### src/rtl/switch_toggle_bank.sv
// Multi-channel debounced switch toggler: sync, stability-count debounce, polarity-selectable edge, toggle bit.
// Define SWITCH_TOGGLE_BANK_SYNC_EN for a two-flop input synchroniser (physical pins); otherwise one input register.
module switch_toggle_ch #(
  parameter int DEBOUNCE_LIMIT = 4,
  parameter int EDGE_MODE      = 0,
  parameter int CNT_W          = 3
) (
  input  logic i_Clk,
  input  logic i_Rst_n,
  input  logic i_Switch,
  input  logic i_Toggle_Clr,
  output logic o_State,
  output logic o_Edge,
  output logic o_Toggle
);
  localparam logic [CNT_W-1:0] CNT_LAST = CNT_W'(DEBOUNCE_LIMIT - 1);

  logic             s;
  logic [CNT_W-1:0] cnt;
  logic             accept;
  logic             qual;

`ifdef SWITCH_TOGGLE_BANK_SYNC_EN
  logic meta;
  always_ff @(posedge i_Clk or negedge i_Rst_n) begin
    if (!i_Rst_n) begin
      meta <= 1'b0;
      s    <= 1'b0;
    end else begin
      meta <= i_Switch;
      s    <= meta;
    end
  end
`else
  always_ff @(posedge i_Clk or negedge i_Rst_n) begin
    if (!i_Rst_n) s <= 1'b0;
    else          s <= i_Switch;
  end
`endif

  assign accept = (s != o_State) && (cnt == CNT_LAST);

  // s is the level being accepted, so it gives the direction of the change
  always_comb begin
    qual = 1'b0;
    case (EDGE_MODE)
      0:       qual = accept & ~s;
      1:       qual = accept &  s;
      default: qual = accept;
    endcase
  end

  always_ff @(posedge i_Clk or negedge i_Rst_n) begin
    if (!i_Rst_n) begin
      cnt      <= '0;
      o_State  <= 1'b0;
      o_Edge   <= 1'b0;
      o_Toggle <= 1'b0;
    end else begin
      if (s == o_State)      cnt <= '0;
      else if (accept) begin
        cnt     <= '0;
        o_State <= s;
      end else               cnt <= cnt + CNT_W'(1);
      o_Edge <= qual;
      // clear has priority over a coincident toggle
      if (i_Toggle_Clr) o_Toggle <= 1'b0;
      else if (qual)    o_Toggle <= ~o_Toggle;
    end
  end
endmodule

module switch_toggle_bank #(
  parameter int NUM_CH         = 4,
  parameter int DEBOUNCE_LIMIT = 250000,
  parameter int EDGE_MODE      = 0
) (
  input  logic              i_Clk,
  input  logic              i_Rst_n,
  input  logic [NUM_CH-1:0] i_Switch,
  input  logic [NUM_CH-1:0] i_Toggle_Clr,
  output logic [NUM_CH-1:0] o_State,
  output logic [NUM_CH-1:0] o_Edge,
  output logic [NUM_CH-1:0] o_Toggle
);
  localparam int CNT_W = $clog2(DEBOUNCE_LIMIT + 1);

  for (genvar ch = 0; ch < NUM_CH; ch++) begin : g_ch
    switch_toggle_ch #(
      .DEBOUNCE_LIMIT (DEBOUNCE_LIMIT),
      .EDGE_MODE      (EDGE_MODE),
      .CNT_W          (CNT_W)
    ) u_ch (
      .i_Clk        (i_Clk),
      .i_Rst_n      (i_Rst_n),
      .i_Switch     (i_Switch[ch]),
      .i_Toggle_Clr (i_Toggle_Clr[ch]),
      .o_State      (o_State[ch]),
      .o_Edge       (o_Edge[ch]),
      .o_Toggle     (o_Toggle[ch])
    );
  end
endmodule

### config.mk
export PLATFORM = asap7
export DESIGN_NAME = switch_toggle_bank
export DESIGN_NICKNAME = d
export VERILOG_FILES = /design/src/rtl/switch_toggle_bank.sv
export SDC_FILE = /design/constraint.sdc
export NUM_CORES = 1
export LEC_CHECK = 0
export ABC_AREA = 1
export CAP_MARGIN = 15
export CORE_AREA = 1 1 10.3 17.4
export CORNER = BC
export CTS_BUF_LIST = BUFx4_ASAP7_75t_R BUFx8_ASAP7_75t_R BUFx16f_ASAP7_75t_R
export CTS_CLUSTER_DIAMETER = 50
export CTS_CLUSTER_SIZE = 28
export DETAILED_ROUTE_END_ITERATION = 7
export DIE_AREA = 0 0 11.3 18.4
export DONT_BUFFER_PORTS = 1
export GPL_ROUTABILITY_DRIVEN = 0
export PLACE_DENSITY = 0.66
export SLEW_MARGIN = 15
export SYNTH_ARGS = -nofsm -noshare
export SYNTH_HDL_FRONTEND = slang
export SYNTH_SLANG_ARGS = --single-unit
### constraint.sdc
# times in ps, capacitances in fF
create_clock -name i_Clk -period 200 [get_ports i_Clk]
set_input_delay 20 -clock i_Clk [delete_from_list [all_inputs] [get_ports i_Clk]]
set_output_delay 20 -clock i_Clk [all_outputs]
set_load 5 [all_outputs]
==> flow_metrics.tcl, run 1 <==
set metrics [dict create \
    tightest_slew_ps 204 \
    syn_avg_cell_area_um2 0.140 \
    cp_max_fo 6 \
    grt_pass1_wl_um 2030 \
    stdcell_count 786 \
    min_path_type "input port to flop" \
    fillers 840 \
    root_buffer "BUFx4" \
    drv_cap 0 \
    power.static_leakage_nw 39.1 \
    cts_num_sinks 88 \
    final.setup.tns_ps 0 \
    wl_per_cell_um 1.52 \
    criticalPathCategory "flop to flop" \
    viasPerCell 5.82 \
    drt_drc_violations_left 0 \
    rsz0062_at_grt "false" \
    cts_tree "built" \
    peakVddDrop_mv 3.79 \
    fmax_mhz 5380 \
    crit_required_ps 235 \
    cp_cell_sequence "NOR2x1 > NAND2x2 > NOR2x2 > NAND2x2 > INVx1 > AO21x1 > AOI21x1" \
    finClkSkew_ps 4.79 \
    die_h_um 18.4 \
    clk_path_buf_depth 2 \
    fp.dieArea_um2 208 \
    grt_max_degree 62 \
    period_share_pct 93.0 \
    hold_viol_final 0 \
    final_core_utilization_pct 57.6 \
    cpMostUsedCell "NAND2x2" \
    asyncSetResetFlopFracSynth_pct 100 \
    wl_m2_um 401 \
    netlist_instances 526 \
    clkLatencyLatePin_ps 50 \
    setup_viol 0 \
    power_density_mw_per_mm2 10100 \
    fp-row-count 60 \
    layout_common_cells "88 x DFFASRHQNx1, 88 x TIEHIx1, 71 x INVx1, 71 x NOR2x1, 70 x NAND2x1" \
    status "finished, final reports clean" \
    initial_core_util_pct 49.4 \
    critPathArrivalTime_ps 221 \
    regArea_um2 33.4 \
    vias 4574 \
    dp_hpwl_um 890 \
    seq_area_frac_synth_pct 45.2 \
    slew_headroom_pct 36.4 \
    tritoncts.num_buffers 9 \
    num_antenna_cells 0 \
    crit_path_start "g_ch[1].u_ch.cnt[0]" \
    start_kind "flop" \
    path_buf_inv 1 \
    synthesis.area_um2 73.8 \
    grt.total_usage_pct 7.49 \
    post-route-min-period_ps 186 \
    area_growth_pct 16.7 \
    firstDrtPassIters 3 \
    grt_pass1_vias 4631 \
    core_area_um2 150 \
    route.m3.wl_um 706 \
    cpPeakStageDelay_ps 51 \
    grt_overflow 0 \
    crit_path_end_kind "flop" \
    drv_slew 0 \
    cts_max_level 3 \
    clkTransAtPathRegs_ps 24 \
    ys_warn_count 1 \
    drive_above_1_share_pct 23.0 \
    ant_nets 0 \
    dp_cells 737 \
    numPortBuffers 0 \
    die_w_um 11.3 \
    ys_types 28 \
    crit_family "simple AND/OR/NAND/NOR gates" \
    ys_ff_latch 88 \
    r2r_start "g_ch[1].u_ch.cnt[0]" \
    slowest_stage "DFFASRHQNx1" \
    totalWireLength_um 1190 \
    multi_input_area_um2 36.2 \
    wl_m4_um 54 \
    pin_count 22 \
    hold_start "i_Switch[0]" \
    ys.flop_type "DFFASRHQNx1" \
    drt_iter0_drc 100 \
    fin_nets 671 \
]
[metal layers]
layer	up-vias	global-route usage, %	share of wire, %
M7	-	0	0
M1	1825	-	-
M4	26	1.66	4.5
M2	2583	14.4	34
M5	0	2.14	2.7
M3	140	17.9	59
M6	0	0	0
[where the power goes]
| part | internal, W | switching, W | leakage (nW) | total [W] |
|---|---|---|---|---|
| registers | 0.000383 | 0.00000960 | 8.92 | 0.000393 |
| logic | 0.0000280 | 0.0000588 | 29.0 | 0.0000869 |
| clock network | 0.000134 | 0.000255 | 1.19 | 0.000389 |
| total | 0.000545 | 0.000323 | 39.1 | 0.000868 |
[cell families after synthesis]
family | share of synthesized area (%)
buf+inv | 5.69
compound gates | 8.08
flops | 45.2
other cells | 0.0592
simple gates | 38.4
xor+xnor | 2.61
[synth_stat cells, types with 5 or more instances]
cell type    number  share of area, %
XNOR2x2           5               1.1
OR4x1            10               1.4
NOR2x2           10               2.0
AND2x2           29               3.4
NAND3x1          12               2.6
NOR2x1           71               8.4
AND3x1           44               5.2
NAND2x1          70               8.3
INVx1            71               4.2
AOI21x1          22               3.5
XOR2x2            7               1.5
OR2x2            12               1.4
AO21x1           17               2.0
BUFx2            13               1.3
DFFASRHQNx1      88                45
OAI21x1           7               1.1
NAND2x2           8               1.6
OA21x2            9               1.2
NOR3x1            9               2.0
[sequential cells by signal, summed over array words and instances, names as in the netlist]
name,count
g_ch.u_ch.o_State,4
g_ch.u_ch.cnt,72
g_ch.u_ch.o_Edge,4
g_ch.u_ch.s,4
g_ch.u_ch.o_Toggle,4
[through the flow]
stage                     setup WS (ps)  power (W)  hold slack [ps]  area, um^2
after floorplan                    17.9   0.000459             3.10        77.7
after global placement             19.7   0.000465             8.93        81.7
after detailed placement           16.6   0.000465             10.1        81.7
after CTS                          13.7   0.000877             1.48        86.2
after global routing               6.51   0.000901            0.381        86.2
final                              14.0   0.000868             2.82        86.2
[worst register-to-register path, stage delays in order (launching register included)]
cell and delay, ps:
DFFASRHQNx1 51, NOR2x1 19, NAND2x2 22, NOR2x2 21, NAND2x2 17, INVx1 14
AO21x1 20, AOI21x1 9
[final cells by class]
class / instances / area share (%)
Tie cell: 88 / 4.47
Multi-Input combinational cell: 351 / 42.1
Clock inverter: 7 / 1.25
Timing Repair Buffer: 50 / 4.63
Tap cell: 120 / 4.06
Sequential cell: 88 / 38.7
Inverter: 73 / 3.77
Clock buffer: 9 / 1.07
[path summary, 6_finish.rpt]
| check | endpoint | slack, ps | cells past startpoint |
|---|---|---|---|
| worst max register to register | g_ch[1].u_ch.cnt[14] | 14 | 7 |
| worst min-delay path | g_ch[0].u_ch.s | 3 | 4 |
| min in group asynchronous | g_ch[3].u_ch.cnt[9] | 7 | 4 |
| max in group asynchronous | g_ch[2].u_ch.cnt[10] | 87 | 5 |
| worst max-delay path | g_ch[1].u_ch.cnt[14] | 14 | 7 |
| worst min register to register | g_ch[0].u_ch.cnt[10] | 44 | 1 |
[what timing repair did]
action / in CTS / in global routing
endpoints found under the hold margin: 96 / 0
hold buffers: 33 / 0
setup buffers: 0 / 0
Note: power is estimated with default switching activity, not from simulation.
==> inputs of run 2 (changes only) <==
--- a/config.mk
+++ b/config.mk
@@ -16,7 +16,7 @@
 export DIE_AREA = 0 0 11.3 18.4
 export DONT_BUFFER_PORTS = 1
 export GPL_ROUTABILITY_DRIVEN = 0
-export PLACE_DENSITY = 0.66
+export PLACE_DENSITY = 0.67
 export SLEW_MARGIN = 15
 export SYNTH_ARGS = -nofsm -noshare
 export SYNTH_HDL_FRONTEND = slang
==> constraint.sdc (replaced) <==
# times in ps, capacitances in fF
create_clock -name i_Clk -period 200 [get_ports i_Clk]
set_input_delay 20 -clock i_Clk [delete_from_list [all_inputs] [get_ports i_Clk]]
set_output_delay 20 -clock i_Clk [all_outputs]
set_load 2 [all_outputs]
==> flow_metrics.tcl, run 2 (synthesized netlist as in run 1, its figures left out) <==
set metrics [dict create \
    route.m3.wl_um 720 \
    start_kind "flop" \
    cp_cell_sequence "NOR2x2 > NAND2x1 > NOR2x1 > NAND2x1 > OA21x2 > INVx1 > NOR2x1" \
    die_w_um 11.3 \
    largest_register "g_ch.u_ch.cnt" \
    wl_m4_um 50 \
    fmax_mhz 5330 \
    period_share_pct 93.8 \
    slew_headroom_pct 65.9 \
    area_growth_pct 16.1 \
    status "finished with violations" \
    cpPeakStageDelay_ps 55 \
    power_density_mw_per_mm2 10200 \
    violations "hold timing" \
    layout_common_cells "88 x DFFASRHQNx1, 88 x TIEHIx1, 71 x INVx1, 71 x NOR2x1, 70 x NAND2x1" \
    post-route-min-period_ps 188 \
    grt.total_usage_pct 7.55 \
    viasPerCell 5.81 \
    r2r_start "g_ch[0].u_ch.cnt[0]" \
    tightest_slew_ps 109 \
    totalWireLength_um 1200 \
    clkTransAtPathRegs_ps 22 \
    wl_per_cell_um 1.52 \
    crit_path_end_kind "flop" \
    drive_above_1_share_pct 22.9 \
    hold_viol_final 1 \
    ant_nets 0 \
    firstDrtPassIters 4 \
    finClkSkew_ps 3.94 \
    peakVddDrop_mv 3.95 \
    power.static_leakage_nw 39.1 \
    grt_pass1_wl_um 2060 \
    worstRegToRegCells 7 \
    reg2reg_slack_ps 12 \
    largest_reg_flops 72 \
    cp_max_fo 5 \
    final.setup.tns_ps 0 \
    clkLatencyLatePin_ps 49 \
    cts_num_sinks 88 \
    setup_viol 0 \
    drt_iter0_drc 78 \
    fp.dieArea_um2 208 \
    drv_cap 0 \
    vias 4559 \
    initial_core_util_pct 49.4 \
    pin_count 22 \
    drt_drc_violations_left 0 \
    wl_m2_um 397 \
    r2r_end "g_ch[0].u_ch.cnt[7]" \
    slowest_stage "DFFASRHQNx1" \
    dp_hpwl_um 904 \
    core_area_um2 150 \
    rsz0062_at_grt "false" \
    fp-row-count 60 \
    clk_path_buf_depth 2 \
    grt_overflow 0 \
    num_antenna_cells 0 \
    finalHoldWorstSlack_ps -0.0861 \
    die_h_um 18.4 \
    cts_setup_buffers 0 \
    root_buffer "BUFx4" \
    min_path_type "input port to async pin" \
    drv_slew 0 \
    cts_tree "built" \
    numPortBuffers 0 \
    critPathArrivalTime_ps 222 \
    crit_required_ps 234 \
    tritoncts.num_buffers 9 \
    hold_buffers 32 \
    cts_max_level 3 \
    fin_nets 670 \
    grt_pass1_vias 4663 \
    criticalPathCategory "flop to flop" \
    grt_max_degree 57 \
]
run 2: cell types whose count changed in the layout (fill, tap and decap cells not counted):
| cell | change |
|---|---|
| INVx5 | +2 |
| BUFx2 | -1 |
| BUFx8 | +1 |
| CKINVDCx5p33 | -1 |
| CKINVDCx6p67 | -1 |
| INVx4 | -1 |
run 2: routing by layer:
layer	GRT usage [%]	share of wire, %	vias up
M7	0	0	-
M2	14.6	33	2587
M3	18.1	60	121
M5	1.97	2.4	0
M6	0	0	0
M1	-	-	1823
M4	1.56	4.2	28
run 2: cell type report:
| class | count | area (um^2) |
|---|---|---|
| timing repair buffer | 49 | 3.92 |
| fill | 839 | 63.8 |
| clock buffer | 10 | 1.09 |
| clock inverter | 6 | 0.525 |
| tie | 88 | 3.85 |
| tap | 120 | 3.50 |
| sequential | 88 | 33.4 |
| multi-input combinational | 351 | 36.2 |
| inverter | 73 | 3.25 |
run 2: worst max-delay path: cells and delay by family, from the launching register on:
kind,cells,cell delay (ps)
compound gates,1,27
buf+inv,1,17
flops,1,55
simple gates,5,74
run 2: stage by stage:
step                total power (W)  instance area, um^2  cells  utilization [%]  worst slack (ps)
floorplan                  0.000459                 77.7    613                -              17.9
global placement           0.000465                 81.7    737             54.6              19.9
detailed placement         0.000466                 81.7    737             54.6              16.9
CTS                        0.000880                 85.7    785             57.3              13.1
global route               0.000901                 85.7    785             57.3              4.60
finish                     0.000874                 85.7    785             57.3              12.5
run 2: worst max-delay path by stage:
stage / start / to / slack (ps)
after floorplan: g_ch[2].u_ch.cnt[0] / g_ch[2].u_ch.cnt[12] / 18
after global placement: g_ch[0].u_ch.cnt[0] / g_ch[0].u_ch.cnt[7] / 20
after detailed placement: g_ch[0].u_ch.cnt[0] / g_ch[0].u_ch.cnt[17] / 17
after CTS: g_ch[0].u_ch.cnt[0] / g_ch[0].u_ch.cnt[7] / 13
after global routing: g_ch[0].u_ch.cnt[14] / g_ch[0].u_ch.cnt[7] / 5
final: g_ch[0].u_ch.cnt[0] / g_ch[0].u_ch.cnt[7] / 12
run 2: power breakdown:
| part | internal, W | switching [W] | total, W | leakage, nW |
|---|---|---|---|---|
| registers | 0.000383 | 0.00000960 | 0.000393 | 8.92 |
| logic | 0.0000277 | 0.0000589 | 0.0000866 | 28.9 |
| clock network | 0.000150 | 0.000245 | 0.000395 | 1.23 |
| total | 0.000561 | 0.000313 | 0.000874 | 39.1 |
==> inputs of run 3 (changes only) <==
--- a/config.mk
+++ b/config.mk
@@ -5,18 +5,19 @@
 export SDC_FILE = /design/constraint.sdc
 export NUM_CORES = 1
 export LEC_CHECK = 0
-export ABC_AREA = 1
+export ABC_AREA = 0
 export CAP_MARGIN = 15
-export CORE_AREA = 1 1 10.3 17.4
+export CORE_AREA = 1 1 10.1 17
 export CORNER = BC
 export CTS_BUF_LIST = BUFx4_ASAP7_75t_R BUFx8_ASAP7_75t_R BUFx16f_ASAP7_75t_R
 export CTS_CLUSTER_DIAMETER = 50
 export CTS_CLUSTER_SIZE = 28
 export DETAILED_ROUTE_END_ITERATION = 7
-export DIE_AREA = 0 0 11.3 18.4
+export DIE_AREA = 0 0 11.1 18
 export DONT_BUFFER_PORTS = 1
 export GPL_ROUTABILITY_DRIVEN = 0
-export PLACE_DENSITY = 0.67
+export PLACE_DENSITY = 0.66
+export RECOVER_POWER = 100
 export SLEW_MARGIN = 15
 export SYNTH_ARGS = -nofsm -noshare
 export SYNTH_HDL_FRONTEND = slang
==> flow_metrics.tcl, run 3 <==
set metrics [dict create \
    synth_area_leaders "DFFASRHQNx1 48%, AND3x1 5.5%, NAND2x1 4.6%" \
    vias 4845 \
    ys_types 30 \
    hold_viol_final 0 \
    synthesis.area_um2 70.0 \
    pin_count 22 \
    topRoutingLayerUsed "M5" \
    cpMostUsedCell "BUFx2" \
    post-route-min-period_ps 194 \
    power_w 0.000854 \
    slowest_stage "DFFASRHQNx1" \
    clkLatencyLatePin_ps 49 \
    initial_core_util_pct 49.3 \
    die_h_um 18 \
    num_antenna_cells 0 \
    drt_drc_violations_left 0 \
    layout_common_cells "88 x DFFASRHQNx1, 88 x TIEHIx1, 47 x INVx1" \
    power_density_mw_per_mm2 10300 \
    peakVddDrop_mv 3.67 \
    ant_nets 0 \
    path_buf_inv 2 \
    core_area_um2 142 \
    slew_headroom_pct 32.8 \
    clkTransAtPathRegs_ps 22 \
    worst-path-stages 6 \
    wl_per_cell_um 1.67 \
    cp_max_fo 7 \
    ys_ff_latch 88 \
    critPathArrivalTime_ps 233 \
    layout_setup_ws_ps 5.57 \
    netlist_instances 474 \
    fp-row-count 58 \
    cts_max_level 3 \
    drv_slew 0 \
    largest_reg_flops 72 \
    area_growth_pct 18.4 \
    whs_path_depth 4 \
    numPortBuffers 0 \
    crit_required_ps 238 \
    crit_path_end_kind "flop" \
    route.m3.wl_um 734 \
    ys_warn_count 1 \
    setup_viol 0 \
    syn_avg_cell_area_um2 0.148 \
    min_path_type "input port to flop" \
    multi_input_area_um2 31.7 \
    fp.dieArea_um2 200 \
    fillers 794 \
    synth_top_cells_by_count "88 x DFFASRHQNx1, 47 x INVx1, 44 x AND3x1, 37 x NAND2x1, 29 x OR4x1" \
    grt_overflow 0 \
    cpPeakStageDelay_ps 45 \
    cp_cell_sequence "BUFx2 > OR4x2 > NOR3x1 > AND5x1 > OA21x2 > BUFx2" \
    seq_area_frac_synth_pct 47.6 \
    criticalPathCategory "flop to flop" \
    drive_above_1_share_pct 28.9 \
    synth_top_cell_by_area "DFFASRHQNx1" \
    dpl_worst_slack_ps 9.57 \
    grt_max_degree 48 \
    drt_iter0_drc 121 \
    fmax_mhz 5140 \
    worstRegToRegCells 6 \
    wl_m2_um 408 \
    wl_m4_um 77 \
    root_buffer "BUFx4" \
    cts_setup_buffers 0 \
    firstDrtPassIters 3 \
    grt_pass1_vias 4698 \
    status "finished, final reports clean" \
    crit_family "simple AND/OR/NAND/NOR gates" \
    clk_path_buf_depth 2 \
    period_share_pct 97.2 \
    synth_most_common_cell "DFFASRHQNx1" \
    tightest_slew_ps 215 \
    synth_top_area_share_pct 47.6 \
    die_w_um 11.1 \
    drv_cap 0 \
    grt_pass1_wl_um 2100 \
    power.static_leakage_nw 40.4 \
    fin_nets 634 \
    start_kind "flop" \
    totalWireLength_um 1240 \
    regArea_um2 33.4 \
    finClkSkew_ps 3.83 \
    asyncSetResetFlopFracSynth_pct 100 \
    ys.flop_type "DFFASRHQNx1" \
    grt.total_usage_pct 7.88 \
    viasPerCell 6.50 \
    largest_register "g_ch.u_ch.cnt" \
    cts_tree "built" \
    tritoncts.num_buffers 9 \
    dp_hpwl_um 917 \
    rsz0062_at_grt "false" \
    cts_num_sinks 88 \
]
-- run 3: metal layers --
metal,up-vias,global-route usage (%)
M6,0,0
M3,178,19.2
M5,0,2.01
M2,2774,14.8
M1,1874,-
M7,-,0
M4,19,1.84
-- run 3: logic make-up after synthesis --
logic type / count (synthesis) / share of synthesized area [%]
other: 1 / 0.0625
buffers and inverters: 83 / 7.08
AOI/OAI and AO/OA: 53 / 9.33
DFF: 88 / 47.6
xor gates and xnor gates: 17 / 3.89
and+or+nand+nor: 232 / 32.0
-- run 3: through the flow --
stage | util [%] | area [um^2] | cells | hold WS (ps) | TNS [ps]
4_1_cts | 58.5 | 83.2 | 745 | 0.185 | 0
3_3_place_gp | 55.8 | 79.3 | 698 | 6.84 | 0
2_1_floorplan | - | 73.8 | 561 | 3.10 | -34.8
6_report | 58.3 | 82.9 | 745 | 1.34 | 0
5_1_grt | 58.3 | 82.9 | 745 | 0.384 | 0
3_5_place_dp | 55.8 | 79.3 | 698 | 7.06 | 0
-- run 3: worst paths after layout --
check                                    start                    end  slack [ps]
max                        g_ch[1].u_ch.cnt[0]  g_ch[1].u_ch.o_Toggle           6
min                            i_Toggle_Clr[2]  g_ch[2].u_ch.o_Toggle           1
max reg2reg                g_ch[1].u_ch.cnt[0]  g_ch[1].u_ch.o_Toggle           6
min reg2reg                g_ch[3].u_ch.cnt[3]    g_ch[3].u_ch.cnt[3]          51
max in group asynchronous              i_Rst_n   g_ch[0].u_ch.o_State          87
min in group asynchronous              i_Rst_n    g_ch[3].u_ch.cnt[5]          13
-- run 3: cell type report --
class                      count  share of cell area, %
tap                          116                   4.08
sequential                    88                   40.3
clock inverter                 7                  0.669
tie                           88                   4.64
multi-input combinational    302                   38.2
inverter                      47                   2.48
clock buffer                   9                   1.11
timing repair buffer          88                   8.57
-- run 3: what timing repair did --
action / in CTS / in global routing
endpoints found under the setup margin: 0 / 0
hold buffers: 31 / 0
hold endpoints to repair: 96 / 0
-- run 3: power breakdown --
part	internal (W)	total (W)	switching (W)
clock	0.000128	0.000369	0.000241
sequential	0.000385	0.000391	0.00000676
combinational	0.0000350	0.0000936	0.0000585
total	0.000548	0.000854	0.000307
-- run 3: tightest hold or removal path, cell delays in order --
cell	delay (ps)
BUFx2	11
NOR2x1	6
BUFx2	12
AO21x1	13
